===== config.mk =====
export PLATFORM = asap7
export DESIGN_NAME = serializer_32
export DESIGN_NICKNAME = d
export VERILOG_FILES = /design/src/rtl/serializer_32.sv
export SDC_FILE = /design/constraint.sdc
export NUM_CORES = 1
export LEC_CHECK = 0
export BUFFER_PORTS_ARGS = -buffer_cell BUFx2_ASAP7_75t_R
export CORE_AREA = 1 1 8.5 8.7
export CORNER = TC
export DETAILED_ROUTE_END_ITERATION = 16
export DIE_AREA = 0 0 9.5 9.7
export PLACE_DENSITY = 0.87
export SYNTH_ARGS = -nofsm -noshare
export SYNTH_HDL_FRONTEND = slang
export SYNTH_SLANG_ARGS = --single-unit

===== constraint.sdc =====
# times in ps, capacitances in fF
create_clock -name clk -period 210 [get_ports clk]
set_clock_uncertainty 15 [all_clocks]
set_input_delay 21 -clock clk [delete_from_list [all_inputs] [get_ports clk]]
set_output_delay 21 -clock clk [all_outputs]
set_load 1 [all_outputs]

===== src/rtl/serializer_32.sv =====
// serializer_32: valid/ready parallel-in, serial-out shift transmitter
module serializer_32 #(
  parameter int WIDTH = 32,
  parameter bit MSB_FIRST = 1'b1
) (
  input  logic             clk,
  input  logic             reset,
  input  logic             load_valid,
  output logic             load_ready,
  input  logic [WIDTH-1:0] D,
  output logic             sout,
  output logic             sout_valid,
  input  logic             sout_ready,
  output logic             sout_last,
  output logic             busy
);
  localparam int CW = $clog2(WIDTH);
  typedef enum logic {IDLE, SHIFT} state_t;
  state_t state_q, state_d;
  logic [WIDTH-1:0] shreg, shreg_d;
  logic [CW-1:0] cnt, cnt_d;
  // state, shift register and bit counter
  always_ff @(posedge clk or negedge reset) begin
    if (!reset) begin
      state_q <= IDLE;
      shreg <= '0;
      cnt <= '0;
    end else begin
      state_q <= state_d;
      shreg <= shreg_d;
      cnt <= cnt_d;
    end
  end
  // load in IDLE; in SHIFT advance one bit per accepted beat, leave after the last
  always_comb begin
    state_d = state_q;
    shreg_d = shreg;
    cnt_d = cnt;
    if (state_q == IDLE) begin
      if (load_valid) begin
        shreg_d = D;
        cnt_d = CW'(WIDTH - 1);
        state_d = SHIFT;
      end
    end else if (sout_ready) begin
      if (cnt == '0) begin
        shreg_d = '0;
        state_d = IDLE;
      end else begin
        shreg_d = MSB_FIRST ? {shreg[WIDTH-2:0], 1'b0} : {1'b0, shreg[WIDTH-1:1]};
        cnt_d = cnt - CW'(1);
      end
    end
  end
  assign busy = (state_q == SHIFT);
  assign load_ready = (state_q == IDLE);
  assign sout_valid = busy;
  assign sout = busy & (MSB_FIRST ? shreg[WIDTH-1] : shreg[0]);
  assign sout_last = busy & (cnt == '0);
endmodule


==> impl_metrics.toml, run 1 <==
[status]
status = "complete, but fails checks"
violations = "negative setup slack"

[route]
avgRoutedWirePerCell_um = 1.791
drt-total-wl_um = 693
firstDrtPassIters = 3
drc = 0
drt-initial-drc-count = 54
viasPerCell = 6.256
ant_nets = 0
vias = 2421

[yosys]
ys_ff_latch = 38
synth_compound_area_share_pct = 26.51
netlist_area_um2 = 26.51
ys_types = 28
syn_inst = 149
synth.avg_cell_area_um2 = 0.1779
ys_warn_count = 1
synth_fa_ha_area_share_pct = 0
synthXorXnorAreaFrac_pct = 0
ys_seq_area_share_pct = 54.35
synth_comb_area_leader = "compound AO/OA/AOI/OAI gates"
synthSimpleGateAreaFrac_pct = 8.141

[power_and_ir_drop]
power_leakage_nw = 34.05
clkPwrFrac_pct = 13.6
vdd_drop_max_mv = 5.445
p_seq_share_pct = 32.4
p_int_mw = 0.6731
comb_power_share_pct = 54.0
netSwitchingPower_mw = 0.3384
switching_share_pct = 33.45
total_power_mw = 1.012
power_density_mw_per_mm2 = 23610

[worst_setup_path]
slowest_stage = "DFFASRHQNx1"
cp-start-kind = "flop"
r2r_slack_ps = -48
setup.worst_path.class = "flop to primary output"
critical_path_buf_inv_count = 2
worstReg2RegStart = "busy"
crit_top_cell = "BUFx3"
cp_top_family = "flip-flops"
cp_slowest_stage_delay_ps = 69
worst_setup_path_end_kind = "primary output"
cp_data_required_time_ps = 174
critPathMaxFanout = 2
cp_cell_sequence = "BUFx3 -> AND4x2 -> AND3x1 -> BUFx3"
crit_start = "cnt[0]"
worstPathArrival_ps = 227

[final_layout]
post-route-util_pct = 76.04
final_cell_area_um2 = 42.84
fin_nets = 366
antenna_cells = 0
nFillCells = 226
multi_input_area_um2 = 10.09
layout_common_cells = "BUFx2 (108), DFFASRHQNx1 (38), TIEHIx1 (38)"
drive_above_1_share_pct = 62.24
regArea_um2 = 14.41
layout_commonest_cell = "BUFx2"
syn_to_final_growth_pct = 61.61

[floorplan]
fp.dieW_um = 9.500
die_area_um2 = 92.15
core-area_um2 = 56.34
ios = 41
num_rows = 28
start_util_pct = 47.05
die_h_um = 9.700

[sta]
hold_viol = 0
fmax_mhz = 3797
setup_slack_ps = -53.35
finalCritPeriodShare_pct = 125.4
fin_crit_ps = 263.4
relSlewSlack_pct = 48.24
setup_viol = 43
worst_pin_slew_ps = 165.6
holdWs_ps = 2.435
rsz0062_at_grt = "yes"
report.final.slew_viol_count = 0

[min_path]
hold_class = "input pin to flop"
min-delay-start = "D[0]"

[place]
globalplace.congestion = 0.5291
place_area_um2 = 33.36
dpl.hpwl_um = 377.3
numPortBuffers = 40
dpl_worst_slack_ps = -13.08

[clock_tree]
cts_tree = "done"
cts_buffers = 5
h-tree-depth = 2
clock-sinks = 38
root_buffer = "BUFx2"
clockBufferDepth = 2
clkLatencyLatePin_ps = 57
clk_pin_slew_ps = 37

[run]
maxCapViolCount = 0

[global_routing]
grt_pass1_wl_mm = 1.120
grt_max_degree = 39
grt_overflow = 0
grt_usage_pct = 9.511
grt_pass1_vias = 2393
[tightest hold or removal path, cell delays in order]
cell and delay [ps]:
BUFx2 15, BUFx2 17, BUFx2 17, AO32x1 23
[worst paths after layout]
check                            end  cells past startpoint
max                        sout_last                      4
min reg2reg                 shreg[0]                      2
max in group asynchronous   shreg[1]                      3
min                         shreg[0]                      4
max reg2reg                shreg[27]                      6
min in group asynchronous     cnt[4]                      3
[cells in the mapped netlist (all sizes together)]
cell type  count  area [um^2]
DFFASRHQN     38        14.41
INV           38        1.691
AO222         31        5.424
BUF           12        1.181
NAND2          5       0.4374
AND4           3       0.3353
AND3           2       0.1750
OA21           2       0.2041
OA31           2       0.4374
OR3            2       0.1750
AND2           1      0.08748
AND5           1       0.2916
AO211          1       0.2333
AO21           1      0.08748
AO221          1       0.1458
AO32           1       0.1166
NAND3          1       0.1604
NOR2           1      0.08748
NOR3           1       0.2916
OA211          1       0.1166
OA22           1       0.1458
OAI21          1       0.1166
OR2            1       0.1166
TIEHI          1      0.04374
[power by group through the flow]
stage	Sequential (mW)	Combinational, mW	Clock (mW)
detailed placement	0.336	0.387	0
global placement	0.334	0.381	0
floorplan	0.339	0.306	0
global route	0.331	0.561	0.142
CTS	0.327	0.513	0.135
finish	0.328	0.546	0.137
[what timing repair did]
| item | 4_1_cts | 5_1_grt |
|---|---|---|
| pin swaps | 34 | 7 |
| hold endpoints to repair | 74 | 0 |
| endpoints found under the setup margin | 41 | 41 |
| hold buffers | 68 | 0 |
| setup buffers | 15 | 6 |
| cloned | 8 | 0 |
| resized for setup | 31 | 7 |
[sequential cells by signal (all words and copies together) (netlist names)]
| name | flops |
|---|---|
| busy | 1 |
| cnt | 5 |
| shreg | 32 |
[cells by family (layout without fill, tap and decap cells)]
group	after synthesis	in the layout
buffers and inverters	50	191
other	1	38
AO/OA/AOI/OAI	42	42
flip-flops	38	38
AND/OR/NAND/NOR	18	22
[through the flow]
stage	cells	setup TNS, ps
floorplan	186	-604.5
global placement	286	-272.8
finish	387	-1674
global route	387	-1857
detailed placement	286	-313.7
CTS	384	-1424
[metal layers]
metal  up-vias  routed length, um  global-route usage, %
M2        1309                217                  20.49
M6           0                  0                      0
M5           0                 28                  2.740
M7           -                  0                      0
M3         201                362                  19.90
M1         882                  -                      -
M4          29                 84                  3.153
[cell type report]
cell class | instances | area share (%)
inverter | 38 | 4.084
tap | 56 | 3.812
multi-input combinational | 64 | 23.55
clock inverter | 1 | 0.2042
tie | 38 | 3.880
clock buffer | 7 | 1.736
sequential | 38 | 33.63
timing repair buffer | 145 | 29.10
(Power assumes the default switching activity.)
==> inputs of run 2 (changes only) <==
==> constraint.sdc (replaced) <==
# times in ps, capacitances in fF
create_clock -name clk -period 210 [get_ports clk]
set_clock_uncertainty 15 [all_clocks]
set_input_delay 0 -clock clk [delete_from_list [all_inputs] [get_ports clk]]
set_output_delay 0 -clock clk [all_outputs]
set_load 1 [all_outputs]
==> run 2 against run 1 <==
The run still ends with negative setup slack unresolved; cell count rose by 8.5%; via count rose by 10%; wire length rose by 13%; register-to-register slack improved by 11 ps; global-route usage rose by 0.33 points; critical path type is now flop to flop.
==> impl_metrics.toml, run 2 (same netlist as run 1, synthesis figures left out) <==
[floorplan]
ios = 41
die_area_um2 = 92.15
num_rows = 28
fp.dieW_um = 9.500
core-area_um2 = 56.34
start_util_pct = 47.05
die_h_um = 9.700

[run]
maxCapViolCount = 0

[route]
wl_m2_um = 242
firstDrtPassIters = 4
viasPerCell = 6.355
drt-total-wl_um = 784
drc = 0
avgRoutedWirePerCell_um = 1.867
vias = 2669
drt-initial-drc-count = 34
wl_m3_um = 399
ant_nets = 0
m4WireLength_um = 102

[status]
violations = "negative setup slack"
status = "complete, but fails checks"

[power_and_ir_drop]
vdd_drop_max_mv = 5.235
power_density_mw_per_mm2 = 22260
netSwitchingPower_mw = 0.3341
comb_power_share_pct = 53.6
p_seq_share_pct = 32.9
switching_share_pct = 33.47
power_leakage_nw = 35.47
p_int_mw = 0.6640
clkPwrFrac_pct = 13.5

[final_layout]
max_flop_register = "shreg"
drive_above_1_share_pct = 65.66
largest_reg_flops = 32
nFillCells = 260
layout_commonest_cell = "BUFx2"
final_cell_area_um2 = 44.83
syn_to_final_growth_pct = 69.14
regArea_um2 = 14.41
layout_common_cells = "BUFx2 (147), DFFASRHQNx1 (38), TIEHIx1 (38)"
antenna_cells = 0
fin_nets = 400
multi_input_area_um2 = 10.06

[worst_setup_path]
rr_worst_depth = 5
r2r_slack_ps = -37
worst_setup_path_end_kind = "flop"
critPathMaxFanout = 11
cp-start-kind = "flop"
r2r_end = "shreg[27]"
worstPathArrival_ps = 279
setup.worst_path.class = "flop to flop"
worstReg2RegStart = "cnt[2]"
cp_data_required_time_ps = 242

[sta]
hold_viol = 0
rsz0062_at_grt = "yes"
setup_viol = 43
finalCritPeriodShare_pct = 117.6
relSlewSlack_pct = 47.26
tns_ps = -1250
setup_slack_ps = -37.03
fin_crit_ps = 247.0
worst_pin_slew_ps = 168.8
fmax_mhz = 4048
report.final.slew_viol_count = 0

[clock_tree]
clk_pin_slew_ps = 36
clock-sinks = 38
cts_tree = "done"
clockBufferDepth = 2
clkLatencyLatePin_ps = 53
h-tree-depth = 2
cts_buffers = 5
root_buffer = "BUFx2"

[global_routing]
grt_overflow = 0
grt_usage_pct = 9.836
grt_pass1_wl_mm = 1.168
grt_pass1_vias = 2507
grt_max_degree = 39

[place]
dpl_worst_slack_ps = -10.59
dpl.hpwl_um = 374.4
place_area_um2 = 33.53
numPortBuffers = 40
globalplace.congestion = 0.5276

[min_path]
hold_class = "input pin to async pin"
## run 2: critical path, stage by stage (launching register included)
cell and delay [ps]:
DFFASRHQNx1 67, BUFx3 22, AND5x2 46, NOR3x2 21
BUFx6f 26, AO222x2 41
## run 2: worst max-delay path by stage
stage                      start        end  slack (ps)  depth (start not counted)
final                     cnt[2]  shreg[27]         -37                          5
after global routing      cnt[2]  shreg[27]         -39                          5
after CTS                 cnt[3]   shreg[6]         -26                          5
after detailed placement    busy     cnt[1]         -11                          4
after global placement    cnt[1]  shreg[31]          -9                          4
after floorplan           cnt[2]  shreg[16]         -21                          4
## run 2: layout make-up
cell class / count / share of cell area (%)
Multi-Input combinational cell: 64 / 22.44
Clock buffer: 7 / 1.724
Tie cell: 38 / 3.707
Sequential cell: 38 / 32.13
Timing Repair Buffer: 179 / 32.46
Tap cell: 56 / 3.642
Inverter: 38 / 3.902
## run 2: what timing repair did
item | in CTS | in global routing
gates resized for setup | 16 | 8
setup endpoints to repair | 42 | 41
setup buffers | 12 | 3
cloned | 2 | 2
pin swaps | 3 | 4
endpoints found under the hold margin | 76 | 6
hold buffers | 101 | 6
## run 2: routing by layer
metal	vias up	track usage [%]	part of all wire [%]
M1	948	-	-
M2	1442	21.89	31
M3	247	19.44	51
M4	32	2.838	13
M5	0	4.088	5.0
M6	0	0	0
M7	-	0	0
## run 2: metrics by stage
step	instances	total power, mW	hold WS (ps)	utilization, %
2_1_floorplan	186	0.6452	-36.16	-
3_3_place_gp	288	0.7211	12.64	59.52
3_5_place_dp	288	0.7283	13.22	59.52
4_1_cts	409	0.9504	-10.29	77.17
5_1_grt	420	1.022	0.8830	79.58
6_report	420	0.9982	1.791	79.58
## run 2: power by group through the flow
stage | registers, mW | logic (mW) | clock network [mW]
floorplan | 0.339 | 0.306 | 0
global placement | 0.335 | 0.386 | 0
detailed placement | 0.335 | 0.393 | 0
CTS | 0.326 | 0.491 | 0.134
global route | 0.332 | 0.551 | 0.140
finish | 0.328 | 0.535 | 0.135
==> inputs of run 3 (changes only) <==
==> config.mk (replaced) <==
export PLATFORM = asap7
export DESIGN_NAME = serializer_32
export DESIGN_NICKNAME = d
export VERILOG_FILES = /design/src/rtl/serializer_32.sv
export SDC_FILE = /design/constraint.sdc
export NUM_CORES = 1
export LEC_CHECK = 0
export CORE_AREA = 1 1 8.5 8.7
export CORNER = TC
export DETAILED_ROUTE_END_ITERATION = 16
export DIE_AREA = 0 0 9.5 9.7
export DONT_BUFFER_PORTS = 1
export PLACE_DENSITY = 0.79
export SYNTH_ARGS = -nofsm -noshare
export SYNTH_HDL_FRONTEND = slang
export SYNTH_SLANG_ARGS = --single-unit
==> run 3 against run 2 <==
The flow finishes with violations (negative hold slack, negative setup slack); first-iteration DRC count grew 71%; final area down 4.1%; global-route usage shrank 0.29 points; utilization decreased by 3.2 points; cell count decreased by 4.8%; sequential cell count is the same; sequential power rose by 1%; non-clock buffer count decreased by 19; maximum frequency rose by 1.0%; worst setup slack gained 2.5 ps; clock power about the same.
==> impl_metrics.toml, run 3 (same netlist as run 1, synthesis figures left out) <==
[sta]
hold_viol = 38
report.final.slew_viol_count = 0
setup_slack_ps = -34.51
finalCritPeriodShare_pct = 116.4
setup_viol = 40
holdWs_ps = -60.44
relSlewSlack_pct = 50.08
fin_crit_ps = 244.5
tns_ps = -1128
worst_pin_slew_ps = 159.8
rsz0062_at_grt = "yes"
fmax_mhz = 4090

[route]
drt-initial-drc-count = 58
avgRoutedWirePerCell_um = 1.888
drc = 0
firstDrtPassIters = 4
viasPerCell = 6.300
vias = 2520
drt-total-wl_um = 755
ant_nets = 0

[min_path]
min-delay-start = "sout_ready"
hold_class = "input pin to flop"

[clock_tree]
cts_tree = "done"
clockBufferDepth = 2
clkLatencyLatePin_ps = 54
clock-sinks = 38
cts_buffers = 5
h-tree-depth = 2
root_buffer = "BUFx2"
clk_pin_slew_ps = 34

[power_and_ir_drop]
vdd_drop_max_mv = 6.606
power_leakage_nw = 32.02
total_power_mw = 0.9763
power_density_mw_per_mm2 = 22700

[worst_setup_path]
critPathMaxFanout = 12
r2r_end = "shreg[3]"
setup.worst_path.class = "flop to flop"
setup.worst_path.end = "shreg[3]"
worstReg2RegStart = "cnt[2]"
r2r_slack_ps = -35
cp_data_required_time_ps = 244
cp-start-kind = "flop"
worstPathArrival_ps = 279
rr_worst_depth = 5
worst_setup_path_end_kind = "flop"
crit_start = "cnt[2]"

[final_layout]
instances_no_fill = 400
drive_above_1_share_pct = 64.24
layout_commonest_cell = "BUFx2"
layout_common_cells = "BUFx2 (135), DFFASRHQNx1 (38), TIEHIx1 (38)"
max_flop_register = "shreg"
post-route-util_pct = 76.35
fin_nets = 379
nFillCells = 226
largest_reg_flops = 32
final_cell_area_um2 = 43.01
antenna_cells = 0
syn_to_final_growth_pct = 62.27

[global_routing]
grt_pass1_wl_mm = 1.097
use_m2_pct = 19.52
grt_use_m4_pct = 2.793
grt_overflow = 0
use_m3_pct = 20.66
grt_usage_pct = 9.542
grt_pass1_vias = 2255
grt-busiest-layer = "M3"
grt_max_degree = 39

[floorplan]
num_rows = 28
core-area_um2 = 56.34
die_h_um = 9.700
fp.dieW_um = 9.500
ios = 41
start_util_pct = 47.05
die_area_um2 = 92.15

[place]
dpl_worst_slack_ps = -24.97
numPortBuffers = 0
globalplace.congestion = 0.5446
place_area_um2 = 30.50
dp_cells = 246
dpl.hpwl_um = 347.6

[status]
violations = "negative hold slack, negative setup slack"
status = "complete, but fails checks"

[run]
maxCapViolCount = 0
[run 3: layout make-up]
cell class	instances	area (um^2)	share of cell area, %
Sequential cell	38	14.41	33.49
Tap cell	56	1.633	3.797
Tie cell	38	1.662	3.864
Clock buffer	8	0.8165	1.898
Timing Repair Buffer	160	12.82	29.80
Multi-Input combinational cell	62	9.929	23.08
Inverter	38	1.750	4.068
[run 3: power breakdown]
part / internal [mW] / switching [mW] / total (mW)
Clock: 0.0646 / 0.0713 / 0.136
Combinational: 0.283 / 0.225 / 0.509
Sequential: 0.296 / 0.0363 / 0.332
Total: 0.643 / 0.333 / 0.976
[run 3: repair_timing]
action / in CTS / in global routing
resized for setup: 13 / 6
endpoints found under the hold margin: 76 / 38
setup endpoints to repair: 40 / 43
setup buffers: 8 / 7
pin swaps: 7 / 7
gates cloned: 3 / 0
hold buffers: 101 / 28
[run 3: how the worst min path moves through the flow]
| stage | to | slack (ps) | cells after the start |
|---|---|---|---|
| after global placement | shreg[28] | -36 | 0 |
| after CTS | busy | -61 | 2 |
| after floorplan | busy | -36 | 0 |
| final | busy | -60 | 2 |
| after global routing | busy | -64 | 2 |
| after detailed placement | shreg[28] | -35 | 0 |
[run 3: layer usage]
layer  vias to the layer above  wire, um
M1                         904         -
M2                        1350       225
M3                         230       409
M4                          36        88
M5                           0        31
M6                           0         0
M7                           -         0
[run 3: worst max-delay path: stages (launching register included)]
cell and delay (ps):
DFFASRHQNx1 67, BUFx3 23, AND5x2 45, NOR3x2 21, BUFx6f 27, AO222x2 41
